[config.mk]
export PLATFORM = asap7
export DESIGN_NAME = sevenseg_capture_flat
export DESIGN_NICKNAME = d
export VERILOG_FILES = /design/src/rtl/sevenseg_capture_if.sv /design/src/rtl/sevenseg_capture.sv /design/src/flat_wrapper.sv
export SDC_FILE = /design/constraint.sdc
export NUM_CORES = 1
export LEC_CHECK = 0
export BUFFER_PORTS_ARGS = -buffer_cell BUFx2_ASAP7_75t_R
export CORE_UTILIZATION = 40
export CORNER = BC
export CTS_CLUSTER_SIZE = 8
export DETAILED_ROUTE_END_ITERATION = 10
export MAX_ROUTING_LAYER = M5
export PLACE_DENSITY_LB_ADDON = 0.3
export SLEW_MARGIN = 25
export SYNTH_ARGS = -nofsm -noshare
export SYNTH_HDL_FRONTEND = slang
export SYNTH_SLANG_ARGS = --single-unit
[constraint.sdc]
# times in ps, capacitances in fF
create_clock -name Clock -period 450 [get_ports Clock]
set_clock_uncertainty 15 [all_clocks]
set_input_delay 90 -clock Clock [delete_from_list [all_inputs] [get_ports Clock]]
set_output_delay 90 -clock Clock [all_outputs]
set_load 3 [all_outputs]
[src/rtl/sevenseg_capture_if.sv]
// -----------------------------------------------------------------------------
// sevenseg_capture_if
//   Output handshake bundle of the 7-segment capture block.
//   master : drives frame, frame_err, valid, overrun; samples ready
//   slave  : consumer side; samples the frame and drives ready
// Ports / signals
//   frame      4*NUM_DIGITS  decoded frame, digit k at frame[4k+3:4k]
//   frame_err  1             frame contains an undecodable pattern
//   valid      1             frame/frame_err valid, held while !ready
//   ready      1             consumer accepts when valid && ready
//   overrun    1             sticky: a completed frame was dropped
// -----------------------------------------------------------------------------
interface sevenseg_capture_if #(
    parameter int NUM_DIGITS = 4
) ();
    logic [4*NUM_DIGITS-1:0] frame;
    logic                    frame_err;
    logic                    valid;
    logic                    ready;
    logic                    overrun;

    modport master (output frame, output frame_err, output valid, output overrun,
                    input  ready);
    modport slave  (input  frame, input  frame_err, input  valid, input  overrun,
                    output ready);
endinterface

[src/rtl/sevenseg_capture.sv]
// -----------------------------------------------------------------------------
// sevenseg_capture
//   Receive side of a multiplexed 7-segment display. Samples the segment
//   lines and digit enables, filters glitches, decodes each stable pattern to
//   a hex nibble and assembles one nibble per digit into a frame that is
//   offered on a valid/ready handshake.
// Ports
//   Clock     in   single clock, posedge
//   nReset    in   synchronous active-low reset
//   seg       in   [6:0] segments {g,f,e,d,c,b,a}
//   digit_en  in   [NUM_DIGITS-1:0] digit enables (one-hot to capture)
//   out_if    master modport of sevenseg_capture_if (frame/err/valid/ready/overrun)
//   err_count out  [7:0] saturating error counter (only with macro below)
// Optional feature
//   SEVENSEG_CAPTURE_ERRCNT_EN : adds err_count, counting undecodable
//   captures and out-of-order digits.
// -----------------------------------------------------------------------------
module sevenseg_capture #(
    parameter int NUM_DIGITS    = 4,
    parameter int STABLE_CYCLES = 3,
    parameter bit SEG_ACT_LOW   = 1'b0
) (
    input  logic                  Clock,
    input  logic                  nReset,
    input  logic [6:0]            seg,
    input  logic [NUM_DIGITS-1:0] digit_en,
    sevenseg_capture_if.master    out_if
`ifdef SEVENSEG_CAPTURE_ERRCNT_EN
    ,
    output logic [7:0]            err_count
`endif
);
    localparam int CW = $clog2(STABLE_CYCLES + 1);
    localparam int IW = (NUM_DIGITS > 1) ? $clog2(NUM_DIGITS) : 1;
    localparam int FW = 4 * NUM_DIGITS;

    typedef enum logic {HUNT, COLLECT} state_t;

    // Returns {undecodable, nibble}; unknown patterns give nibble 0.
    function automatic logic [4:0] decode(input logic [6:0] p);
        case (p)
            7'h3F: decode = 5'h00;  7'h06: decode = 5'h01;
            7'h5B: decode = 5'h02;  7'h4F: decode = 5'h03;
            7'h66: decode = 5'h04;  7'h6D: decode = 5'h05;
            7'h7D: decode = 5'h06;  7'h07: decode = 5'h07;
            7'h7F: decode = 5'h08;  7'h6F: decode = 5'h09;
            7'h77: decode = 5'h0A;  7'h7C: decode = 5'h0B;
            7'h39: decode = 5'h0C;  7'h5E: decode = 5'h0D;
            7'h79: decode = 5'h0E;  7'h71: decode = 5'h0F;
            default: decode = 5'h10;
        endcase
    endfunction

    // ---------------- input stage and stability filter ----------------
    logic [6:0]            seg_q, seg_prev_q;
    logic [NUM_DIGITS-1:0] den_q, den_prev_q;
    logic [CW-1:0]         cnt_q, cnt_d;
    logic                  done_q, done_d;
    logic                  same, one_hot, cap_evt;

    always_ff @(posedge Clock) begin
        if (!nReset) begin
            seg_q      <= '0;
            den_q      <= '0;
            seg_prev_q <= '0;
            den_prev_q <= '0;
            cnt_q      <= '0;
            done_q     <= 1'b0;
        end else begin
            seg_q      <= SEG_ACT_LOW ? ~seg : seg;
            den_q      <= SEG_ACT_LOW ? ~digit_en : digit_en;
            seg_prev_q <= seg_q;
            den_prev_q <= den_q;
            cnt_q      <= cnt_d;
            done_q     <= done_d;
        end
    end

    always_comb begin
        same    = ({seg_q, den_q} == {seg_prev_q, den_prev_q});
        one_hot = (den_q != '0) && ((den_q & (den_q - 1'b1)) == '0);
        cnt_d   = '0;
        if (same)
            cnt_d = (cnt_q == CW'(STABLE_CYCLES)) ? cnt_q : cnt_q + CW'(1);
        // The saturating counter already blocks a second event; done_q makes
        // the one-shot explicit until the sample changes.
        cap_evt = same && (cnt_q == CW'(STABLE_CYCLES - 1)) && one_hot && !done_q;
        done_d  = same && (done_q || cap_evt);
    end

    logic [IW-1:0] dig_idx;
    always_comb begin
        dig_idx = '0;
        for (int k = 0; k < NUM_DIGITS; k++)
            if (den_q[k]) dig_idx = IW'(k);
    end

    logic [4:0] dec;
    logic [3:0] nib;
    logic       nib_err;
    assign dec     = decode(seg_q);
    assign nib     = dec[3:0];
    assign nib_err = dec[4];

    // ---------------- frame assembly FSM ----------------
    state_t        state_q, state_d;
    logic [IW-1:0] next_q, next_d;
    logic [FW-1:0] asm_q, asm_d;
    logic          asm_err_q, asm_err_d;
    logic          complete, out_of_order;

    always_ff @(posedge Clock) begin
        if (!nReset) begin
            state_q   <= HUNT;
            next_q    <= '0;
            asm_q     <= '0;
            asm_err_q <= 1'b0;
        end else begin
            state_q   <= state_d;
            next_q    <= next_d;
            asm_q     <= asm_d;
            asm_err_q <= asm_err_d;
        end
    end

    always_comb begin
        state_d      = state_q;
        next_d       = next_q;
        asm_d        = asm_q;
        asm_err_d    = asm_err_q;
        complete     = 1'b0;
        out_of_order = 1'b0;
        if (cap_evt) begin
            if (dig_idx == '0) begin
                // Digit 0 always (re)starts a frame, in either state.
                asm_d[3:0] = nib;
                asm_err_d  = nib_err;
                next_d     = IW'(1);
                if (NUM_DIGITS == 1) begin
                    complete = 1'b1;
                    state_d  = HUNT;
                end else begin
                    state_d  = COLLECT;
                end
            end else if (state_q == COLLECT) begin
                if (dig_idx == next_q) begin
                    asm_d[int'(dig_idx)*4 +: 4] = nib;
                    asm_err_d = asm_err_q | nib_err;
                    next_d    = next_q + IW'(1);
                    if (dig_idx == IW'(NUM_DIGITS - 1)) begin
                        complete = 1'b1;
                        state_d  = HUNT;
                    end
                end else begin
                    out_of_order = 1'b1;
                    state_d      = HUNT;
                end
            end
        end
    end

    // ---------------- output register and handshake ----------------
    logic [FW-1:0] frame_q;
    logic          frame_err_q, valid_q, overrun_q;

    always_ff @(posedge Clock) begin
        if (!nReset) begin
            frame_q     <= '0;
            frame_err_q <= 1'b0;
            valid_q     <= 1'b0;
            overrun_q   <= 1'b0;
        end else if (complete && (!valid_q || out_if.ready)) begin
            // Slot free or being retired this cycle: load the new frame.
            frame_q     <= asm_d;
            frame_err_q <= asm_err_d;
            valid_q     <= 1'b1;
        end else begin
            if (valid_q && out_if.ready) valid_q <= 1'b0;
            if (complete) overrun_q <= 1'b1;
        end
    end

    assign out_if.frame     = frame_q;
    assign out_if.frame_err = frame_err_q;
    assign out_if.valid     = valid_q;
    assign out_if.overrun   = overrun_q;

`ifdef SEVENSEG_CAPTURE_ERRCNT_EN
    logic [7:0] errcnt_q, errcnt_d;
    logic [8:0] errcnt_sum;

    always_comb begin
        errcnt_sum = {1'b0, errcnt_q} + 9'(cap_evt && nib_err) + 9'(out_of_order);
        errcnt_d   = errcnt_sum[8] ? 8'hFF : errcnt_sum[7:0];
    end

    always_ff @(posedge Clock) begin
        if (!nReset) errcnt_q <= '0;
        else         errcnt_q <= errcnt_d;
    end

    assign err_count = errcnt_q;
`endif

endmodule
[src/flat_wrapper.sv]
// flat-port wrapper written by rule: the top's interface ports become plain ports
module sevenseg_capture_flat 
#(
    parameter int NUM_DIGITS    = 4,
    parameter int STABLE_CYCLES = 3,
    parameter bit SEG_ACT_LOW   = 1'b0
)
  (Clock, nReset, seg, digit_en, out_if_frame, out_if_frame_err, out_if_valid, out_if_overrun, out_if_ready);
  sevenseg_capture_if #(.NUM_DIGITS(NUM_DIGITS)) out_if_i ();
  input  logic Clock;
  input  logic nReset;
  input  logic [6:0] seg;
  input  logic [NUM_DIGITS-1:0] digit_en;
  output wire logic [$bits(out_if_i.frame)-1:0] out_if_frame;
  output wire logic [$bits(out_if_i.frame_err)-1:0] out_if_frame_err;
  output wire logic [$bits(out_if_i.valid)-1:0] out_if_valid;
  output wire logic [$bits(out_if_i.overrun)-1:0] out_if_overrun;
  input wire logic [$bits(out_if_i.ready)-1:0] out_if_ready;
  assign out_if_frame = out_if_i.frame;
  assign out_if_frame_err = out_if_i.frame_err;
  assign out_if_valid = out_if_i.valid;
  assign out_if_overrun = out_if_i.overrun;
  assign out_if_i.ready = out_if_ready;
  sevenseg_capture #(.NUM_DIGITS(NUM_DIGITS), .STABLE_CYCLES(STABLE_CYCLES), .SEG_ACT_LOW(SEG_ACT_LOW)) u_core (.Clock(Clock), .nReset(nReset), .seg(seg), .digit_en(digit_en), .out_if(out_if_i));
endmodule
==> key figures, run 1 <==
Outcome
  • Status: finished, final reports clean

Routing
  • WL/cell: 1.62 um
  • M2 WL: 322 um
  • Drt initial violations: 52
  • DR vias/cell: 6.35
  • Final WL: 709 um
  • M4 WL: 42 um
  • DRC errors left: 0
  • Drt pass-1 iters: 3
  • Antenna-violating nets left: 0
  • Vias: 2776
  • M3 WL: 329 um

STA
  • Crit path time final: 297 ps
  • RSZ-0062 raised after global routing: false
  • Max_slew headroom: 53.1%
  • Final period util: 66.0%
  • Hold_ws: 33.0 ps
  • Slew @ Worst Pin: 150 ps
  • Setup TNS Final: 0 ps
  • Hold Fails Final Rpt: 0
  • Max Freq: 3370 MHz
  • Number of setup violations in the final report: 0
  • Slew Limit Fails: 0

Synth
  • Post-synth cell types: 38
  • Post-Synthesis Cells: 336
  • #FFs+latches synth: 60
  • Synth Cell Area: 45.0 um2
  • Register area share after synthesis: 38.9%
  • Syn Area/Cell: 0.134 um2
  • Synth Net Count: 350
  • Synth warn: 1

Floorplan
  • Top Ports: 33
  • Die area: 159 um2
  • Initial Util: 41.6%
  • Std cell rows: 38
  • X dimension of the die: 12.6 um
  • Die span in y: 12.6 um
  • Core area: 108 um2

Clock tree
  • Cts bufs inserted: 9
  • Post-CTS Hold Fix Bufs: 0
  • Max clock buf depth: 2
  • Post-CTS sizing: 0
  • Clk Tree Root Cell: BUFx2
  • Post CTS Setup Buffer Count: 0
  • Clock Sink Count: 60
  • Worst skew pair latency: 46 ps
  • CTS tree: done
  • H-tree levels: 3
  • Clk pin slew, worst setup/hold paths: 26 ps

Worst setup path
  • Worst EP required: 472 ps
  • Critical path endpoint: u_core.out_if.frame[13]
  • Worst Path Arrival: 319 ps
  • Crit end category: flop
  • Reg2reg end: u_core.out_if.frame[13]
  • Worst Reg-to-Reg Cells: 6
  • Critical path class: reg2reg
  • FF-to-FF setup slack: 153 ps
  • CP Max Fanout: 18
  • Crit path largest cell delay: 76 ps
  • Worst setup startpoint: u_core.seg_q[3]
  • Crit-path slowest cell: OR5x1
  • Worst r2r src: u_core.seg_q[3]
  • Critical Path Source Type: flop
  • CP Cell Sequence: XNOR2x2, AND4x2, NAND3x2, OR5x1, NAND2x1, OA211x2

Pwr
  • Switching share of power: 20.5%
  • Worst vdd ir: 0.00527 V
  • Total power: 500 uW
  • PD cells: 9980 nW/um2
  • Internal Pwr Total: 398 uW
  • Switching power: 102 uW
  • Seq pwr share: 42.0%
  • Clk pwr share: 51.7%
  • Logic pwr share: 6.3%
  • Leakage: 0.0327 uW

GRT
  • GRT Total Usage: 7.29%
  • Grt ovf: 0
  • Largest net degree at the start of global routing: 60
  • Number of global-route vias before repair: 2586
  • First-pass GRT wire length: 1190 um

Placed design
  • HPWL after DPL: 509 um
  • Final Wtd Congestion: 0.588
  • PortBufs: 32

Layout
  • Diode count: 0
  • Layout cell share with drive strength beyond 1: 40.7%
  • Fillers: 533
  • FF/Latch Area: 17.5 um2
  • Util after Layout: 46.4%
  • Area occupied by multi-input gates: 23.2 um2
  • Most frequent cells in the layout: 60 x DFFHQNx1, 41 x BUFx2, 40 x INVx1, 40 x AND2x2, 18 x NAND2x1
  • Nets: 370
  • Area delta synth->final: 11.3%
  • Most common cell after layout, fill and taps aside: DFFHQNx1

Hold path
  • Worst hold path type: reg2reg

Job
  • Max Cap Violations: 0
==> worst max-delay path: cells and delay by family (launching register included) <==
kind | cells | cell delay (ps)
flip-flops | 1 | 74
AO/OA/AOI/OAI | 1 | 22
XOR/XNOR | 1 | 31
AND/OR/NAND/NOR | 4 | 139
==> kinds of logic (layout without fill, tap and decap cells) <==
| family | count (synthesis) | in the layout | share of synthesized area, % |
|---|---|---|---|
| simple gates | 135 | 135 | 28.9 |
| compound gates | 64 | 64 | 18.0 |
| buf+inv | 64 | 89 | 9.43 |
| xor+xnor | 13 | 13 | 4.80 |
| flops | 60 | 60 | 38.9 |
==> state kept, by name (all words and copies together) (netlist names) <==
name	count
u_core.out_if.frame	16
u_core.asm_q	12
u_core.seg_prev_q	7
u_core.seg_q	7
u_core.den_prev_q	4
u_core.den_q	4
u_core.cnt_q	2
u_core.next_q	2
u_core.asm_err_q	1
u_core.done_q	1
u_core.out_if.frame_err	1
u_core.out_if.overrun	1
u_core.out_if.valid	1
u_core.state_q	1
==> synth_stat cells, drive strengths merged <==
cell    count  share of area [%]
AND5        2               0.52
NAND3       5                2.1
BUF        23                5.4
AOI221      1               0.45
AND4       12                2.8
NAND2      18                3.5
OA222       1               0.39
NOR3        2               0.71
OA31        5                2.4
XNOR2      12                4.4
AO33        4                1.3
AO31        2                1.0
OA21       15                3.4
AOI21       8                2.1
OR5         7                1.8
OR3         7                1.4
AND3       17                3.4
OR4         5                1.1
AO22        4                1.2
OAI21       2               0.52
OR2         8                1.6
DFFHQN     60                 39
INV        41                4.0
NOR2       12                2.3
AO21       10                1.9
AOI211      1               0.39
XOR2        1               0.39
OA211      11                2.9
AND2       40                7.8
==> per-stage QoR <==
stage | worst slack, ps | instances | cell area [um2]
floorplan | 209 | 336 | 45.0
finish | 153 | 437 | 50.1
detailed placement | 153 | 421 | 47.1
global route | 143 | 437 | 50.1
CTS | 155 | 437 | 50.1
global placement | 156 | 421 | 47.1
==> power groups by stage <==
stage	clock network, uW	registers [uW]	logic [uW]
after floorplan	0	212	36.3
after global routing	268	210	33.2
after detailed placement	0	218	31.7
final	258	210	31.7
after CTS	261	210	31.8
after global placement	0	218	31.6
==> how the worst min path moves through the flow <==
stage / endpoint / depth (start not counted) / from / slack (ps)
2_1_floorplan: u_core.out_if.frame_err / 2 / u_core.out_if.frame_err / 31
3_3_place_gp: u_core.cnt_q[0] / 1 / u_core.cnt_q[0] / 32
3_5_place_dp: u_core.cnt_q[0] / 1 / u_core.cnt_q[0] / 33
4_1_cts: u_core.cnt_q[0] / 1 / u_core.cnt_q[0] / 34
5_1_grt: u_core.seg_q[2] / 2 / seg[2] / 34
6_report: u_core.cnt_q[0] / 1 / u_core.cnt_q[0] / 33
==> cell type report <==
cell class                 instances  share of cell area (%)
multi-input combinational        212                    46.4
sequential                        60                    34.9
clock buffer                      16                    5.97
timing repair buffer              32                    4.66
tap                               76                    4.43
inverter                          41                    3.61
==> layer usage <==
layer	global-route usage, %	part of all wire (%)	up-vias
M1	-	-	1174
M7	-	0	-
M3	10.1	46	94
M6	-	0	0
M2	13.8	45	1488
M5	1.70	2.0	0
M4	1.92	5.9	20
(Power assumes the default switching activity.)
==> run 2: changes to the inputs <==
ABC_AREA = 1   (was not set)
clock period = 285 ps   (was 450 ps; I/O delays follow)
==> key figures, run 2 <==
Outcome
  • Status: finished, final reports clean

Floorplan
  • Die area: 172 um2 (+8.4%)
  • X dimension of the die: 13.1 um (+4.1%)
  • Std cell rows: 40 (+5.3%)
  • Die span in y: 13.1 um (+4.1%)
  • Initial Util: 41.4% (-0.23 points)
  • Top Ports: 33 (unchanged)
  • Core area: 120 um2 (+11%)

Clock tree
  • Worst skew pair latency: 46 ps (about the same)
  • Clk pin slew, worst setup/hold paths: 15 ps (-10 ps)
  • Clock Sink Count: 60 (unchanged)
  • CTS tree: done
  • Post-CTS Hold Fix Bufs: 0 (unchanged)
  • H-tree levels: 3 (unchanged)
  • Cts bufs inserted: 9 (unchanged)
  • Max clock buf depth: 2 (unchanged)
  • Post-CTS sizing: 0 (unchanged)
  • Post CTS Setup Buffer Count: 0 (unchanged)
  • Clk Tree Root Cell: BUFx4

Pwr
  • Internal Pwr Total: 516 uW (+30%)
  • Leakage: 0.0354 uW (+8.3%)
  • Switching share of power: 24.2% (+3.8 points)
  • Seq pwr share: 48.3% (+6.3 points)
  • Worst vdd ir: 0.00701 V (+33%)
  • Logic pwr share: 9.8% (+3.5 points)
  • Clk pwr share: 41.9% (-9.8 points)
  • Switching power: 165 uW (+61%)
  • PD cells: 12200 nW/um2 (+22%)

STA
  • Max_slew headroom: 61.2% (+8.1 points)
  • Crit path time final: 268 ps (-28.4 ps)
  • Max Freq: 3730 MHz (+11%)
  • Hold Fails Final Rpt: 0 (unchanged)
  • Min setup slack post-route: 16.6 ps (-137 ps)
  • Setup TNS Final: 0 ps (unchanged)
  • RSZ-0062 raised after global routing: false
  • Number of setup violations in the final report: 0 (unchanged)
  • Slew @ Worst Pin: 124 ps (-25.9 ps)
  • Final period util: 94.2% (+28 points)
  • Slew Limit Fails: 0 (unchanged)

Worst setup path
  • Critical path class: reg2reg
  • CP Cell Sequence: BUFx3, INVx2, AOI21x1, NAND2x1, NOR2x2, NAND3x2, BUFx6f, NOR2x1, NAND3x1, AND3x1
  • Crit end category: flop
  • CP Max Fanout: 16 (-2)
  • Worst EP required: 308 ps (-164 ps)
  • Worst Path Arrival: 291 ps (-28 ps)
  • Crit path largest cell delay: 49 ps (-27 ps)
  • Cell family with most CP delay: simple AND/OR/NAND/NOR gates
  • FF-to-FF setup slack: 17 ps (-137 ps)
  • Crit-path slowest cell: DFFHQNx1
  • Critical Path Source Type: flop
  • Critical path buffers and inverters: 3 (+3)

Synth
  • Post-synthesis xor/xnor area fraction: 5.86% (+1.1 points)
  • Synth area leaders: DFFHQNx1 35%, NOR2x1 14%, NAND2x1 9.5%
  • Post-synthesis adder-cell area fraction: 0% (unchanged)
  • Synth Net Count: 411 (+17%)
  • Leading area contributor after synthesis: DFFHQNx1
  • Top cells by count, synth: 77 x NOR2x1, 60 x DFFHQNx1, 59 x INVx1
  • Largest family of logic cells by synthesized area: simple AND/OR/NAND/NOR gates
  • Post-synth cell types: 26 (-32%)
  • Most frequent cell after synthesis: NOR2x1
  • Synth warn: 1 (unchanged)
  • Synth Cell Area: 49.5 um2 (+10%)
  • Main synth FF type: DFFHQNx1
  • #FFs+latches synth: 60 (unchanged)
  • Syn Area/Cell: 0.125 um2 (-6.9%)
  • Post-Synthesis Cells: 397 (+18%)
  • Top cell type's share of synthesized area: 35.3% (-3.6 points)
  • Simple-gate area share of the yosys netlist: 37.7% (+8.8 points)
  • Async SR Flop Fraction: 0% (unchanged)
  • Register area share after synthesis: 35.3% (-3.6 points)
  • Compound-gate portion of the synthesized area: 12.1% (-5.9 points)

GRT
  • Number of global-route vias before repair: 2851 (+10%)
  • Largest net degree at the start of global routing: 42 (-30%)
  • First-pass GRT wire length: 1280 um (+8.0%)
  • Grt ovf: 0 (unchanged)
  • GRT Total Usage: 7.47% (+0.17 points)

Placed design
  • Final Wtd Congestion: 0.551 (-6.3%)
  • HPWL after DPL: 586 um (+15%)
  • Post-placement setup slack: 14.5 ps (-139 ps)
  • PortBufs: 32 (unchanged)

Routing
  • Antenna-violating nets left: 0 (unchanged)
  • WL/cell: 1.43 um (-12%)
  • Drt pass-1 iters: 2 (-1)
  • Final WL: 746 um (+5.2%)
  • DRC errors left: 0 (unchanged)
  • DR vias/cell: 5.57 (-12%)
  • Vias: 2900 (+4.5%)
  • Drt initial violations: 56 (+7.7%)

Layout
  • Area delta synth->final: 12.9%
  • Diode count: 0 (unchanged)
  • Most frequent cells in the layout: 77 x NOR2x1, 60 x DFFHQNx1, 59 x INVx1
  • Max reg flops: 16 (unchanged)
  • Most common cell after layout, fill and taps aside: NOR2x1
  • Nets: 451 (+22%)
  • Layout cell share with drive strength beyond 1: 28.1% (-13 points)

Job
  • Max Cap Violations: 0 (unchanged)

Hold path
  • Worst hold path type: in2reg
[run 2: area by class of cell]
class	count	area, um2
clock inverters	2	0.146
fillers	626	63.7
clock buffers	13	1.82
multi-input cells	258	27.6
well taps	80	2.33
flip-flops and latches	60	17.5
inverters	61	2.70
repair buffers	47	3.82
[run 2: routing by layer]
metal	wire length (um)	up-vias	part of all wire [%]	GRT usage, %
M2	335	1524	45	13.1
M4	29	30	3.9	1.69
M3	352	74	47	10.8
M7	0	-	0	-
M6	0	0	0	-
M5	29	0	3.9	2.59
M1	-	1272	-	-
[run 2: worst paths after layout]
path                                 startpoint               to  cells past startpoint
worst max-delay path            u_core.den_q[3]  u_core.asm_q[7]                     10
worst min-delay path                     seg[2]  u_core.seg_q[2]                      2
worst max register to register  u_core.den_q[3]  u_core.asm_q[7]                     10
worst min register to register  u_core.asm_q[4]  u_core.asm_q[4]                      2
[run 2: kinds of logic (layout without fill, tap and decap cells)]
logic type | after synthesis | after routing
AND/OR/NAND/NOR | 187 | 187
AO/OA/AOI/OAI | 53 | 53
buffers and inverters | 79 | 123
XOR/XNOR | 18 | 18
flip-flops | 60 | 60
[run 2: worst reg2reg max path: stages (launching register included)]
cell      delay, ps
DFFHQNx1         49
BUFx3            25
INVx2            17
AOI21x1          13
NAND2x1          13
NOR2x2           16
NAND3x2          18
BUFx6f           23
NOR2x1           29
NAND3x1          22
AND3x1           20
[run 2: stage by stage]
stage          utilization (%)  instance area, um2  total power [uW]  hold slack, ps  instances
6_report                  46.7                55.9               681            6.66        521
5_1_grt                   46.7                55.9               699            3.65        521
4_1_cts                   46.7                55.9               685            5.26        521
3_5_place_dp              45.1                53.9               407            29.1        506
3_3_place_gp              45.1                53.9               407            28.8        506
2_1_floorplan                -                49.5               399            28.0        397
[run 2: power by group through the flow]
stage          Combinational (uW)  Clock, uW  Sequential, uW
6_report                     66.7        285             329
5_1_grt                      70.5        299             329
4_1_cts                      67.5        289             329
3_5_place_dp                 67.3          0             340
3_3_place_gp                 67.1          0             340
2_1_floorplan                64.3          0             335
==> run 3: changes to the inputs <==
BUFFER_PORTS_ARGS = not set   (was -buffer_cell BUFx2_ASAP7_75t_R)
DONT_BUFFER_PORTS = 1   (was not set)
==> key figures, run 3 (same netlist as run 2, synthesis figures left out) <==
Placed design
  • Final Wtd Congestion: 0.540 (-2.1%)
  • HPWL after DPL: 582 um (-0.60%)
  • Post-placement setup slack: 17.0 ps (+2.43 ps)
  • Placed inst area: 51.4 um2 (-4.7%)
  • PortBufs: 0 (-100%)

STA
  • Final period util: 93.3% (-0.84 points)
  • Crit path time final: 266 ps (-2.41 ps)
  • Number of setup violations in the final report: 0 (unchanged)
  • Min setup slack post-route: 19.0 ps (+2.41 ps)
  • Max_slew headroom: 73.9% (+13 points)
  • Hold Fails Final Rpt: 0 (unchanged)
  • Max Freq: 3760 MHz (+0.90%)
  • Setup TNS Final: 0 ps (unchanged)
  • RSZ-0062 raised after global routing: false
  • Slew @ Worst Pin: 83.5 ps (-40.6 ps)
  • Slew Limit Fails: 0 (unchanged)

Routing
  • Vias: 2877 (-0.79%)
  • Drt initial violations: 31 (-45%)
  • Final WL: 787 um (+5.5%)
  • Drt pass-1 iters: 2 (unchanged)
  • DR vias/cell: 5.65 (+1.5%)
  • Antenna-violating nets left: 0 (unchanged)
  • DRC errors left: 0 (unchanged)
  • WL/cell: 1.55 um (+8.0%)

Layout
  • Layout cell share with drive strength beyond 1: 26.1% (-2.0 points)
  • Max reg flops: 16 (unchanged)
  • Diode count: 0 (unchanged)
  • Nets: 438 (-2.9%)
  • Final instance area: 55.3 um2 (-0.94%)
  • Most common cell after layout, fill and taps aside: NOR2x1
  • Most frequent cells in the layout: 77 x NOR2x1, 60 x DFFHQNx1, 59 x INVx1
  • Area delta synth->final: 11.8%

Floorplan
  • X dimension of the die: 13.1 um (unchanged)
  • Initial Util: 41.4% (unchanged)
  • Die span in y: 13.1 um (unchanged)
  • Top Ports: 33 (unchanged)
  • Std cell rows: 40 (unchanged)
  • Die area: 172 um2 (unchanged)
  • Core area: 120 um2 (unchanged)

Clock tree
  • Cts bufs inserted: 9 (unchanged)
  • Max clock buf depth: 2 (unchanged)
  • Clk pin slew, worst setup/hold paths: 17 ps (+2 ps)
  • Clk Tree Root Cell: BUFx4
  • CTS tree: done
  • H-tree levels: 3 (unchanged)
  • Worst skew pair latency: 46 ps (about the same)
  • Post-CTS Hold Fix Bufs: 19 (+19)
  • Post CTS Setup Buffer Count: 0 (unchanged)
  • Post-CTS sizing: 0 (unchanged)
  • Clock Sink Count: 60 (unchanged)

Pwr
  • Worst vdd ir: 0.00578 V (-18%)
  • Leakage: 0.0346 uW (-2.4%)
  • Total power: 749 uW (+10%)
  • PD cells: 13500 nW/um2 (+11%)

GRT
  • GRT Total Usage: 7.71% (+0.25 points)
  • First-pass GRT wire length: 1320 um (+3.0%)
  • Grt ovf: 0 (unchanged)
  • Largest net degree at the start of global routing: 43 (+2.4%)
  • Number of global-route vias before repair: 2846 (-0.18%)

Worst setup path
  • Crit end category: flop
  • Worst Path Arrival: 285 ps (-6 ps)
  • Critical Path Source Type: flop
  • CP Max Fanout: 15 (-1)
  • Worst EP required: 304 ps (-4 ps)
  • Critical path class: reg2reg

Job
  • Max Cap Violations: 0 (unchanged)

Outcome
  • Status: finished, final reports clean

Hold path
  • Worst hold path type: in2reg
==> run 3: routing by layer <==
layer	vias up	track usage, %	wire, um
M4	34	1.65	33
M3	68	11.4	370
M5	0	2.94	34
M7	-	-	0
M2	1528	13.0	349
M1	1247	-	-
M6	0	-	0
==> run 3: area by class of cell <==
cell class	count	area, um2
repair buffers	34	2.74
clock inverters	2	0.190
well taps	80	2.33
flip-flops and latches	60	17.5
fillers	624	64.2
clock buffers	14	2.33
multi-input cells	258	27.6
inverters	61	2.70
==> run 3: power breakdown <==
part / switching [uW] / internal (uW) / total [uW]
Sequential: 6.90 / 320 / 327
Combinational: 35.0 / 30.9 / 66.0
Clock: 132 / 225 / 356
Total: 173 / 576 / 749
==> run 3: critical path: stages (launching register included) <==
cell      delay (ps)
DFFHQNx1          61
XOR2x2            33
NOR2x1             9
NAND2x1           13
NOR2x1            19
NAND3x2           19
BUFx3             31
NOR3x1            16
NOR2x1            13
NAND2x1            9
AOI21x1           10
==> run 3: through the flow <==
stage,hold WS (ps),instances,utilization (%)
finish,5.33,509,46.3
floorplan,28.0,397,-
detailed placement,29.2,473,43.0
CTS,0.108,508,46.2
global placement,28.7,473,43.0
global route,2.66,509,46.3
==> run 3: worst paths after layout <==
path,start,to,slack [ps],cells after the start
worst max-delay path,u_core.seg_q[2],u_core.out_if.frame[2],19,10
worst min-delay path,nReset,u_core.out_if.frame[11],5,2
worst max register to register,u_core.seg_q[2],u_core.out_if.frame[2],19,10
worst min register to register,u_core.asm_q[4],u_core.asm_q[4],29,2
